## config.mk

```make
export PLATFORM = ihp-sg13g2
export DESIGN_NAME = qam_mapper_controller
export DESIGN_NICKNAME = d
export VERILOG_FILES = /design/src/rtl/qam_mapper_controller_pkg.sv /design/src/rtl/qam_symbol_fifo.sv /design/src/rtl/qam_mapper_controller.sv
export SDC_FILE = /design/constraint.sdc
export NUM_CORES = 1
export LEC_CHECK = 0
export ABC_CLOCK_PERIOD_IN_PS = 1800
export BUFFER_PORTS_ARGS = -buffer_cell sg13g2_buf_2
export CORE_ASPECT_RATIO = 0.5
export CORE_MARGIN = 30
export CORE_UTILIZATION = 60
export CTS_CLUSTER_DIAMETER = 60
export DETAILED_ROUTE_END_ITERATION = 8
export PLACE_DENSITY = 0.86
export SLEW_MARGIN = 20
export SYNTH_ARGS = -nofsm -noshare
export SYNTH_HDL_FRONTEND = slang
export SYNTH_SLANG_ARGS = --single-unit
```

## constraint.sdc

```tcl
create_clock -name dclk -period 1.8 [get_ports dclk]
set_input_delay 0.27 -clock dclk [delete_from_list [all_inputs] [get_ports dclk]]
set_output_delay 0.27 -clock dclk [all_outputs]
set_load 0.05 [all_outputs]
```

## src/rtl/qam_mapper_controller_pkg.sv

```systemverilog
`default_nettype none
// +----------------------------------------------------------------------+
// | qam_mapper_controller_pkg                                            |
// | Shared state encodings and 16-QAM level constants.                   |
// | Revision: 1.0                                                        |
// +----------------------------------------------------------------------+
package qam_mapper_controller_pkg;

    typedef enum logic [1:0] {
        ST_IDLE     = 2'b00,
        ST_LOAD     = 2'b01,
        ST_TRANSMIT = 2'b10,
        ST_DONE     = 2'b11
    } state_t;

    // Two's-complement 3-bit amplitude levels
    localparam logic [2:0] c_lvl_m3   = 3'b101;
    localparam logic [2:0] c_lvl_m1   = 3'b111;
    localparam logic [2:0] c_lvl_p1   = 3'b001;
    localparam logic [2:0] c_lvl_p3   = 3'b011;
    localparam logic [2:0] c_lvl_zero = 3'b000;

    localparam int c_bits_per_sym = 4;

endpackage
`default_nettype wire

```

## src/rtl/qam_symbol_fifo.sv

```systemverilog
`default_nettype none
// +----------------------------------------------------------------------+
// | qam_symbol_fifo                                                      |
// | Synchronous FIFO with occupancy counter and single-cycle flush.      |
// | Revision: 1.0                                                        |
// +----------------------------------------------------------------------+
module qam_symbol_fifo #(
    parameter int DEPTH = 16,
    parameter int WIDTH = 4
) (
    input  logic             clk,
    input  logic             rst,
    input  logic             push,
    input  logic             pop,
    input  logic             flush,
    input  logic [WIDTH-1:0] wr_data,
    output logic [WIDTH-1:0] rd_data,
    output logic             full,
    output logic             empty
);

    localparam int c_aw = $clog2(DEPTH);

    logic [WIDTH-1:0] r_mem [DEPTH];
    logic [c_aw-1:0]  r_wr_ptr;
    logic [c_aw-1:0]  r_rd_ptr;
    logic [c_aw:0]    r_count;
    logic             w_push;
    logic             w_pop;

    assign full    = (r_count == (c_aw+1)'(DEPTH));
    assign empty   = (r_count == '0);
    assign w_push  = push && !full;
    assign w_pop   = pop && !empty;
    assign rd_data = r_mem[r_rd_ptr];

    // Power-of-two depth lets the pointers wrap by natural overflow
    always_ff @(posedge clk or posedge rst) begin
        if (rst) begin
            r_wr_ptr <= '0;
            r_rd_ptr <= '0;
            r_count  <= '0;
        end else if (flush) begin
            r_wr_ptr <= '0;
            r_rd_ptr <= '0;
            r_count  <= '0;
        end else begin
            if (w_push) r_wr_ptr <= r_wr_ptr + 1'b1;
            if (w_pop)  r_rd_ptr <= r_rd_ptr + 1'b1;
            case ({w_push, w_pop})
                2'b10:   r_count <= r_count + 1'b1;
                2'b01:   r_count <= r_count - 1'b1;
                default: r_count <= r_count;
            endcase
        end
    end

    always_ff @(posedge clk) begin
        if (w_push && !flush) r_mem[r_wr_ptr] <= wr_data;
    end

endmodule
`default_nettype wire

```

## src/rtl/qam_mapper_controller.sv

```systemverilog
`default_nettype none
// +----------------------------------------------------------------------+
// | qam_mapper_controller                                                |
// | Buffers 16-QAM symbol words and emits Gray-mapped I/Q levels.        |
// | Revision: 1.0                                                        |
// +----------------------------------------------------------------------+
module qam_mapper_controller
    import qam_mapper_controller_pkg::*;
#(
    parameter int DEPTH = 16
) (
    input  logic                      dclk,
    input  logic                      reset,
    input  logic                      enable,
    input  logic                      wr_en,
    input  logic [c_bits_per_sym-1:0] wr_data,
    input  logic                      start,
    input  logic                      sym_stb,
    output logic                      full,
    output logic                      empty,
    output logic                      overflow,
    output logic                      busy,
    output logic                      complete,
    output logic                      sym_valid,
    output logic [2:0]                i_out,
    output logic [2:0]                q_out,
    output logic [1:0]                state
);

    state_t                    r_state;
    state_t                    w_state_next;
    logic                      r_overflow;
    logic                      r_sym_valid;
    logic [2:0]                r_i;
    logic [2:0]                r_q;
    logic [c_bits_per_sym-1:0] w_rd_data;
    logic                      w_in_load;
    logic                      w_in_tx;
    logic                      w_push;
    logic                      w_drop;
    logic                      w_pop;
    logic                      w_underrun;
    logic                      w_flush;

    function automatic logic [2:0] gray_level(input logic [1:0] bits);
        logic [2:0] lvl;
        case (bits)
            2'b00:   lvl = c_lvl_m3;
            2'b01:   lvl = c_lvl_m1;
            2'b11:   lvl = c_lvl_p1;
            default: lvl = c_lvl_p3;
        endcase
        return lvl;
    endfunction

    // Every action is gated by enable so that dropping it wins over all else
    assign w_in_load  = enable && (r_state == ST_LOAD);
    assign w_in_tx    = enable && (r_state == ST_TRANSMIT);
    assign w_push     = w_in_load && wr_en && !full;
    assign w_drop     = w_in_load && wr_en && full;
    assign w_pop      = w_in_tx && sym_stb && !empty;
    assign w_underrun = w_in_tx && sym_stb && empty;
    assign w_flush    = (w_state_next == ST_IDLE);

    qam_symbol_fifo #(
        .DEPTH (DEPTH),
        .WIDTH (c_bits_per_sym)
    ) u_fifo (
        .clk     (dclk),
        .rst     (reset),
        .push    (w_push),
        .pop     (w_pop),
        .flush   (w_flush),
        .wr_data (wr_data),
        .rd_data (w_rd_data),
        .full    (full),
        .empty   (empty)
    );

    always_ff @(posedge dclk or posedge reset) begin
        if (reset) r_state <= ST_IDLE;
        else       r_state <= w_state_next;
    end

    always_comb begin
        w_state_next = r_state;
        if (!enable) begin
            w_state_next = ST_IDLE;
        end else begin
            case (r_state)
                ST_IDLE:     w_state_next = ST_LOAD;
                ST_LOAD:     if (start && !empty) w_state_next = ST_TRANSMIT;
                ST_TRANSMIT: if (sym_stb && empty) w_state_next = ST_DONE;
                ST_DONE:     if (!start) w_state_next = ST_LOAD;
                default:     w_state_next = ST_IDLE;
            endcase
        end
    end

    always_ff @(posedge dclk or posedge reset) begin
        if (reset) begin
            r_overflow <= 1'b0;
        end else if (w_flush) begin
            r_overflow <= 1'b0;
        end else if (w_drop) begin
            r_overflow <= 1'b1;
        end
    end

    always_ff @(posedge dclk or posedge reset) begin
        if (reset) begin
            r_sym_valid <= 1'b0;
            r_i         <= c_lvl_zero;
            r_q         <= c_lvl_zero;
        end else if (w_pop) begin
            r_sym_valid <= 1'b1;
            r_i         <= gray_level(w_rd_data[3:2]);
            r_q         <= gray_level(w_rd_data[1:0]);
        end else if (w_underrun) begin
            r_sym_valid <= 1'b0;
            r_i         <= c_lvl_zero;
            r_q         <= c_lvl_zero;
        end else begin
            r_sym_valid <= 1'b0;
        end
    end

    assign overflow  = r_overflow;
    assign sym_valid = r_sym_valid;
    assign i_out     = r_i;
    assign q_out     = r_q;
    assign state     = r_state;
    assign busy      = (r_state == ST_TRANSMIT);
    assign complete  = (r_state == ST_DONE);

endmodule
`default_nettype wire

```

==> flow_summary.json, run 1 <==
{
  "grt_overflow_total": 0,
  "hold_start": "enable",
  "n_tap_cell": 0,
  "end_kind": "flip-flop",
  "design_area_um2": 8980,
  "clock_sinks": 86,
  "htree_levels": 4,
  "cp_max_fo": 6,
  "dp_hpwl_um": 9630,
  "syn2layout_area_growth_pct": 20.3,
  "synth-seq-area-share_pct": 56.5,
  "drive_gt1_share_pct": 13.1,
  "clock.fmax_mhz": 596,
  "ant_nets": 0,
  "total_power_mw": 4.99,
  "drv_slew": 0,
  "core_um2": 11900,
  "ys_types": 32,
  "yosysTopAreaCell": "dfrbpq_1",
  "finalCriticalPeriod_ns": 1.68,
  "ctsHoldBuffers": 0,
  "cap_violations": 0,
  "ctsResizeCount": 0,
  "slew_headroom_pct": 84.5,
  "grt_max_degree": 17,
  "remaining_drc_errors": 0,
  "io_buffer_count": 23,
  "crit_path_frequent_cell": "nand3_1",
  "violations": "max-fanout violations",
  "setup_tns_ns": 0,
  "vdd_drop_max_mv": 2.76,
  "placed_area_um2": 8170,
  "slowest_stage": "nand3_1",
  "final-seq-area_um2": 4210,
  "cts_tree": "done",
  "timing.rr.end": "u_fifo.r_mem[3][3]",
  "setup_viol": 0,
  "die_w_um": 218,
  "hold_path_class": "input port to flip-flop",
  "wl_um": 13100,
  "grt_pass1_vias": 2951,
  "drt_iter0_drc": 149,
  "viasPerCell": 6.31,
  "io_pins": 24,
  "synth_xor_area_share_pct": 2.14,
  "yosys.area_share.simple_pct": 10.5,
  "synth_compound_area_share_pct": 3.57,
  "synth_cells": 315,
  "via_count": 2749,
  "antenna_found_initial": 0,
  "netlist.area_leader.share_pct": 56.5,
  "avgRoutedWirePerCell_um": 30.1,
  "regToRegSetupSlack_ns": 0.12,
  "clock-skew-final_ns": 0.00299,
  "synth_mux_area_share_pct": 24.2,
  "drv_fanout": 1,
  "fp.dieArea_um2": 30200,
  "worst_pin_slew_ns": 0.387,
  "cts.path.max_buffers": 2,
  "final_hold_viol_count": 0,
  "yosysWarnings": 1,
  "nFillCells": 420,
  "grt_pass1_wl_um": 20600,
  "worst_hold_slack_ns": 0.170,
  "worst-path-buf-inv": 0,
  "synth_comb_area_leader": "multiplexers",
  "cp-start-kind": "flip-flop",
  "syn_avg_cell_area_um2": 23.7,
  "status": "finished, violations left",
  "synth_seq_cells": 86,
  "cts_root_buf": "buf_8",
  "path_clk_slew_ns": 0.03,
  "track_usage_pct": 5.84,
  "first_pass_iters": 4,
  "syn_area_um2": 7460,
  "synth_area_leaders": "dfrbpq_1 56%, mux2_1 16%, mux4_1 8.7%",
  "cp.arrival_ns": 1.85,
  "p_per_area_nw_per_um2": 556,
  "final_nets": 438,
  "cp_slowest_stage_delay_ns": 0.38,
  "rows": 20,
  "ff2ff_path_depth": 6,
  "p_leak_nw": 256,
  "worstPathRequired_ns": 1.97,
  "die_h_um": 139,
  "place_congestion": 0.528,
  "start_util_pct": 62.7,
  "path_cells": "nor2b_2, nand3_1, nor2_2, nand3_1, nand2b_2, mux2_1",
  "cts_buffers": 17,
  "postCtsSetupRepairBufs": 0,
  "clock_latency_ns": 0.29,
  "path_class": "flip-flop to flip-flop",
  "fin_crit_sh_pct": 93.2,
  "crit_family": "simple AND/OR/NAND/NOR gates",
  "whs_path_depth": 3,
  "multi_input_area_um2": 3020,
  "antenna_cells": 0,
  "rsz0062_at_grt": "false",
  "rr_startpoint": "state[0]",
  "synth-main-ff-cell": "dfrbpq_1",
  "worstHoldEndpoint": "state[1]"
}
flip-flops by register name, indices dropped and copies added (netlist names):
| name | flops |
|---|---|
| u_fifo.r_rd_ptr | 4 |
| u_fifo.r_wr_ptr | 4 |
| q_out | 2 |
| u_fifo.r_mem | 64 |
| u_fifo.r_count | 5 |
| overflow | 1 |
| sym_valid | 1 |
| state | 2 |
| i_out | 3 |
worst min-delay path, stage by stage:
cell     delay (ns)
buf_2          0.08
o21ai_1        0.04
nor2_1         0.03
cells by family after synthesis:
| family | after synthesis |
|---|---|
| DFF | 86 |
| and+or+nand+nor | 82 |
| muxes | 81 |
| AOI/OAI and AO/OA | 27 |
| buffers and inverters | 27 |
| xor gates and xnor gates | 11 |
| other | 1 |
cell type report:
class                           instances  area share, %
Tie cell                               64           5.17
Clock buffer                           17           8.35
Inverter                               10          0.627
Clock inverter                         10          0.606
Sequential cell                        86           46.9
Multi-Input combinational cell        201           33.7
Timing Repair Buffer                   48           4.65
cell usage in the layout, fill, tap and decap left out, types with 2 or more instances in the layout:
cell	count
a21o_1	2
a21oi_1	5
a22oi_1	8
and2_1	10
and3_1	3
buf_1	21
buf_16	16
buf_2	25
buf_8	2
dfrbpq_1	86
inv_1	19
mux2_1	64
mux4_1	17
nand2_1	19
nand2b_1	4
nand2b_2	3
nand3_1	15
nand4_1	3
nor2_1	6
nor2_2	2
nor2b_1	6
nor2b_2	4
nor3_2	2
o21ai_1	12
tiehi	64
xnor2_1	6
xor2_1	5
cell usage after synthesis, types with 2 or more instances:
cell type	n
and3_1	3
nor3_2	2
o21ai_1	12
nor2b_1	6
mux2_1	64
nor2_2	2
nor2_1	6
nor2b_2	4
dfrbpq_1	86
nand2b_2	3
nand2b_1	4
xnor2_1	6
buf_8	2
buf_1	11
inv_1	9
nand4_1	3
buf_2	4
mux4_1	17
a22oi_1	8
a21oi_1	5
a21o_1	2
and2_1	10
xor2_1	5
nand3_1	15
nand2_1	19
metrics by stage:
| stage | worst slack [ns] | util (%) | instances |
|---|---|---|---|
| after global placement | 0.332 | 68.7 | 409 |
| after floorplan | 0.235 | - | 378 |
| final | 0.122 | 75.4 | 436 |
| after global routing | 0.0164 | 75.4 | 436 |
| after CTS | 0.136 | 75.4 | 436 |
| after detailed placement | 0.211 | 68.7 | 409 |
per-layer routing:
metal | wire length [um] | GRT usage, % | vias up
Metal3 | 6030 | 9.81 | 77
Metal4 | 391 | 0 | 3
Metal5 | 24 | 0 | -
Metal1 | - | - | 1381
Metal2 | 6700 | 14.0 | 1288
how the worst max path moves through the flow:
stage	from	end	slack (ns)	cells past startpoint
6_report	state[0]	u_fifo.r_mem[3][3]	0.12	6
2_1_floorplan	state[1]	u_fifo.r_rd_ptr[3]	0.24	7
3_3_place_gp	state[0]	u_fifo.r_mem[3][3]	0.33	6
5_1_grt	state[0]	u_fifo.r_mem[3][1]	0.02	6
4_1_cts	state[0]	u_fifo.r_mem[3][1]	0.14	6
3_5_place_dp	state[0]	u_fifo.r_mem[7][3]	0.21	6
power by group:
| group | total [mW] | internal (mW) | switching [mW] |
|---|---|---|---|
| registers | 2.73 | 2.69 | 0.0359 |
| clock network | 1.95 | 1.34 | 0.605 |
| logic | 0.311 | 0.127 | 0.185 |
(Power assumes the default switching activity.)
==> inputs of run 2 (changes only) <==
- BUFFER_PORTS_ARGS: -buffer_cell sg13g2_buf_2 -> -buffer_cell sg13g2_buf_4
- CAP_MARGIN: unset -> 20
==> run 2 against run 1 <==
Against the previous run: the flow still finishes with violations (max-fanout violations); count of clock-buffer cells in the layout is the same; clock skew is 0.0045 ns higher; worst hold slack lost 0.022 ns; combinational power increased by 4%; core utilization grew 0.87 points; setup slack improved by 0.10 ns; total power up 0.24%; first-iteration DRC count shrank 11%; clock power hardly changed.
==> flow_summary.json, run 2 (same netlist as run 1, synthesis figures left out) <==
{
  "status": "finished, violations left",
  "violations": "max-fanout violations",
  "grt_pass1_vias": 2908,
  "mostFrequentLayoutCell": "dfrbpq_1",
  "clock_sinks": 86,
  "remaining_drc_errors": 0,
  "track_usage_pct": 5.80,
  "io_buffer_count": 23,
  "wl_um": 13000,
  "antenna_cells": 0,
  "ctsResizeCount": 0,
  "place_congestion": 0.531,
  "drt_iter0_drc": 132,
  "slew_headroom_pct": 84.8,
  "wl_metal3_um": 6090,
  "setup_tns_ns": 0,
  "core_um2": 11900,
  "rsz0062_at_grt": "false",
  "grt_max_degree": 17,
  "n_tap_cell": 0,
  "clock.fmax_mhz": 635,
  "fin_crit_sh_pct": 87.5,
  "fp.dieArea_um2": 30200,
  "p_leak_nw": 255,
  "rows": 20,
  "path_class": "flip-flop to flip-flop",
  "drv_fanout": 1,
  "place_inst": 408,
  "grt_overflow_total": 0,
  "die_h_um": 139,
  "avgRoutedWirePerCell_um": 29.9,
  "start_util_pct": 62.7,
  "finalCriticalPeriod_ns": 1.57,
  "postCtsSetupRepairBufs": 0,
  "cap_violations": 0,
  "regMostFlops": "u_fifo.r_mem",
  "viasPerCell": 6.20,
  "antenna_found_initial": 0,
  "dp_hpwl_um": 9600,
  "design_area_um2": 9080,
  "clock-skew-final_ns": 0.00752,
  "final_hold_viol_count": 0,
  "path_cells": "nor2b_2, and3_1, nand2b_2, nor3_2, nand3_1, mux2_1",
  "ant_nets": 0,
  "drive_gt1_share_pct": 13.1,
  "hold_path_class": "input port to flip-flop",
  "worstPathRequired_ns": 1.97,
  "path_clk_slew_ns": 0.03,
  "cts_root_buf": "buf_8",
  "metal2_length_um": 6590,
  "ctsHoldBuffers": 0,
  "die_w_um": 218,
  "cp.arrival_ns": 1.75,
  "nFillCells": 408,
  "cp_slowest_stage_delay_ns": 0.30,
  "grt_pass1_wl_um": 20100,
  "htree_levels": 4,
  "mostFrequentLayoutCells": "86 x dfrbpq_1, 64 x mux2_1, 64 x tiehi",
  "clock_latency_ns": 0.30,
  "drv_slew": 0,
  "fin_ws_ns": 0.225,
  "cp-start-kind": "flip-flop",
  "slowest_stage": "nand3_1",
  "top_layer_used": "Metal4",
  "final_nets": 437,
  "cts_buffers": 17,
  "end_kind": "flip-flop",
  "top_regs": "u_fifo.r_mem: 64 flops, u_fifo.r_count: 5 flops",
  "worst_pin_slew_ns": 0.380,
  "final_cells": 435,
  "largest_reg_flops": 64,
  "p_per_area_nw_per_um2": 551,
  "vdd_drop_max_mv": 6.19,
  "cts_tree": "done",
  "via_count": 2699,
  "metal4WireLength_um": 351,
  "syn2layout_area_growth_pct": 21.7,
  "placed_area_um2": 8280,
  "place_ws_ns": 0.248,
  "first_pass_iters": 5,
  "cts.path.max_buffers": 2,
  "io_pins": 24,
  "setup_viol": 0,
  "cp_max_fo": 6
}
==> run 2: path summary, 6_finish.rpt <==
path / startpoint / endpoint / slack, ns / cells past startpoint
max: state[0] / u_fifo.r_mem[13][1] / 0.23 / 6
min: enable / state[0] / 0.15 / 3
max reg2reg: state[0] / u_fifo.r_mem[13][1] / 0.23 / 6
min reg2reg: u_fifo.r_count[4] / u_fifo.r_count[4] / 0.31 / 1
max in group asynchronous: reset / u_fifo.r_count[4] / 1.14 / 4
min in group asynchronous: reset / i_out[1] / 0.27 / 2
==> run 2: power breakdown <==
group / total [mW] / switching, mW / internal (mW)
Sequential: 2.73 / 0.0365 / 2.69
Combinational: 0.324 / 0.181 / 0.142
Clock: 1.95 / 0.603 / 1.35
==> run 2: layout make-up <==
cell class	count	area (um^2)	share of cell area [%]
inverters	10	56.2	0.620
multi-input cells	201	3020	33.3
clock buffers	17	749	8.25
repair buffers	47	521	5.74
flip-flops and latches	86	4210	46.4
clock inverters	10	54.4	0.600
tie cells	64	464	5.12
==> run 2: critical path: cells and delay by family (launching register included) <==
| kind | cells | cell delay (ns) |
|---|---|---|
| DFF | 1 | 0.23 |
| and+or+nand+nor | 5 | 1.01 |
| muxes | 1 | 0.20 |
==> run 2: stage by stage <==
stage / power, mW / util (%) / hold WS (ns)
after detailed placement: 3.07 / 69.5 / 0.279
after global placement: 3.06 / 69.5 / 0.277
after CTS: 5.02 / 76.3 / 0.126
after floorplan: 2.96 / - / 0.278
final: 5.00 / 76.3 / 0.148
after global routing: 5.12 / 76.3 / 0.126
==> run 2: per-layer routing <==
metal   track usage [%]  vias to the layer above
Metal2             13.5                     1246
Metal5                0                        -
Metal1                -                     1385
Metal4           0.0430                        0
Metal3             10.0                       68
==> inputs of run 3 (changes only) <==
- CORE_MARGIN: 30 -> 20
- HOLD_SLACK_MARGIN: unset -> 0.08
==> run 3 against run 2 <==
Against the previous run: the flow still finishes with violations (max-fanout violations); clock power about the same; via count rose by 2.7%; combinational power about the same; clock skew grew 0.0025 ns; fmax is essentially flat; die area fell by 22%; critical path type unchanged; critical endpoint unchanged; largest cell class unchanged.
==> flow_summary.json, run 3 (same netlist as run 1, synthesis figures left out) <==
{
  "status": "finished, violations left",
  "violations": "max-fanout violations",
  "ff2ff_path_depth": 6,
  "grt_overflow_total": 0,
  "nFillCells": 436,
  "p_per_area_nw_per_um2": 552,
  "cap_violations": 0,
  "grt_pass1_vias": 2909,
  "grt_max_degree": 17,
  "mostFrequentLayoutCell": "dfrbpq_1",
  "drt_iter0_drc": 218,
  "whs_path_depth": 3,
  "final_hold_viol_count": 0,
  "rows": 20,
  "worstHoldEndpoint": "state[0]",
  "fp.dieArea_um2": 23500,
  "die_h_um": 119,
  "avgRoutedWirePerCell_um": 30.6,
  "dp_hpwl_um": 9580,
  "top_regs": "u_fifo.r_mem: 64 flops, u_fifo.r_count: 5 flops",
  "final_core_util_pct": 76.3,
  "path_clk_slew_ns": 0.03,
  "timing.rr.end": "u_fifo.r_mem[13][1]",
  "slew_headroom_pct": 84.2,
  "final_nets": 437,
  "cts_root_buf": "buf_8",
  "vdd_drop_max_mv": 5.28,
  "hold_path_class": "input port to flip-flop",
  "io_pins": 24,
  "fin_ws_ns": 0.226,
  "finalCriticalPeriod_ns": 1.57,
  "clock.fmax_mhz": 635,
  "drv_slew": 0,
  "setup_tns_ns": 0,
  "drv_fanout": 1,
  "worstPathRequired_ns": 1.98,
  "io_buffer_count": 23,
  "cts.path.max_buffers": 2,
  "clock-skew-final_ns": 0.0100,
  "rr_startpoint": "state[0]",
  "mostFrequentLayoutCells": "86 x dfrbpq_1, 64 x mux2_1, 64 x tiehi",
  "ctsResizeCount": 0,
  "hold_start": "enable",
  "first_pass_iters": 4,
  "cts_tree": "done",
  "die_w_um": 198,
  "worst_pin_slew_ns": 0.396,
  "syn2layout_area_growth_pct": 21.7,
  "fin_crit_sh_pct": 87.5,
  "ant_nets": 0,
  "htree_levels": 4,
  "p_leak_nw": 250,
  "regMostFlops": "u_fifo.r_mem",
  "regToRegSetupSlack_ns": 0.23,
  "clock_latency_ns": 0.30,
  "drive_gt1_share_pct": 12.9,
  "cts_buffers": 17,
  "setup_viol": 0,
  "grt_pass1_wl_um": 20800,
  "wl_metal3_um": 5690,
  "core_um2": 11900,
  "rsz0062_at_grt": "false",
  "antenna_cells": 0,
  "cp_max_fo": 6,
  "metal4WireLength_um": 501,
  "largest_reg_flops": 64,
  "n_tap_cell": 0,
  "remaining_drc_errors": 0,
  "cp.arrival_ns": 1.75,
  "final-seq-area_um2": 4210,
  "path_class": "flip-flop to flip-flop",
  "metal2_length_um": 7130,
  "via_count": 2773,
  "clock_sinks": 86,
  "cp-start-kind": "flip-flop",
  "start_util_pct": 62.7,
  "ctsHoldBuffers": 0,
  "end_kind": "flip-flop",
  "viasPerCell": 6.37,
  "multi_input_area_um2": 3020,
  "antenna_found_initial": 0,
  "wl_um": 13300,
  "place_congestion": 0.515,
  "place_ws_ns": 0.243,
  "track_usage_pct": 7.94
}
==> run 3: cell count changes in the layout (fill, tap and decap cells not counted) <==
cell,change
buf_2,-1
buf_1,+1
==> run 3: cell type report <==
type | count | area share, %
Timing Repair Buffer | 47 | 5.72
Clock buffer | 17 | 8.26
Clock inverter | 10 | 0.600
Tie cell | 64 | 5.12
Inverter | 10 | 0.620
Multi-Input combinational cell | 201 | 33.3
Sequential cell | 86 | 46.4
==> run 3: worst max-delay path: stages, from the launching register on <==
cell	delay (ns)
dfrbpq_1	0.23
nor2b_2	0.16
and3_1	0.22
nand2b_2	0.11
nor3_2	0.20
nand3_1	0.33
mux2_1	0.21
==> run 3: worst max-delay path by stage <==
stage / startpoint / endpoint / slack (ns) / cells past startpoint
floorplan: state[1] / u_fifo.r_rd_ptr[3] / 0.24 / 7
global placement: state[0] / u_fifo.r_mem[3][3] / 0.33 / 6
detailed placement: state[0] / u_fifo.r_mem[3][1] / 0.24 / 6
CTS: state[0] / u_fifo.r_mem[15][0] / 0.11 / 6
global route: state[0] / u_fifo.r_mem[13][1] / 0.11 / 6
finish: state[0] / u_fifo.r_mem[13][1] / 0.23 / 6
==> run 3: per-stage QoR <==
stage	instances	hold slack [ns]	total power [mW]	cell area (um^2)
global placement	406	0.283	3.05	8250
finish	435	0.152	5.01	9080
CTS	433	0.135	5.02	9060
global route	435	0.136	5.12	9080
detailed placement	406	0.298	3.07	8250
floorplan	378	0.278	2.96	7920
==> run 3: per-layer routing <==
| metal | part of all wire [%] | track usage, % |
|---|---|---|
| Metal2 | 54 | 20.9 |
| Metal3 | 43 | 11.8 |
| Metal4 | 3.8 | 0.233 |
| Metal5 | 0 | 0 |
==> run 3: report_power, final <==
part           internal (mW)  switching, mW
Combinational          0.142          0.186
Sequential              2.69         0.0364
Clock                   1.35          0.609
==> run 3: timing repair <==
| item | CTS | global route |
|---|---|---|
| hold endpoints to repair | 0 | 0 |
| setup endpoints to repair | 0 | 15 |
| setup buffers | 0 | 2 |
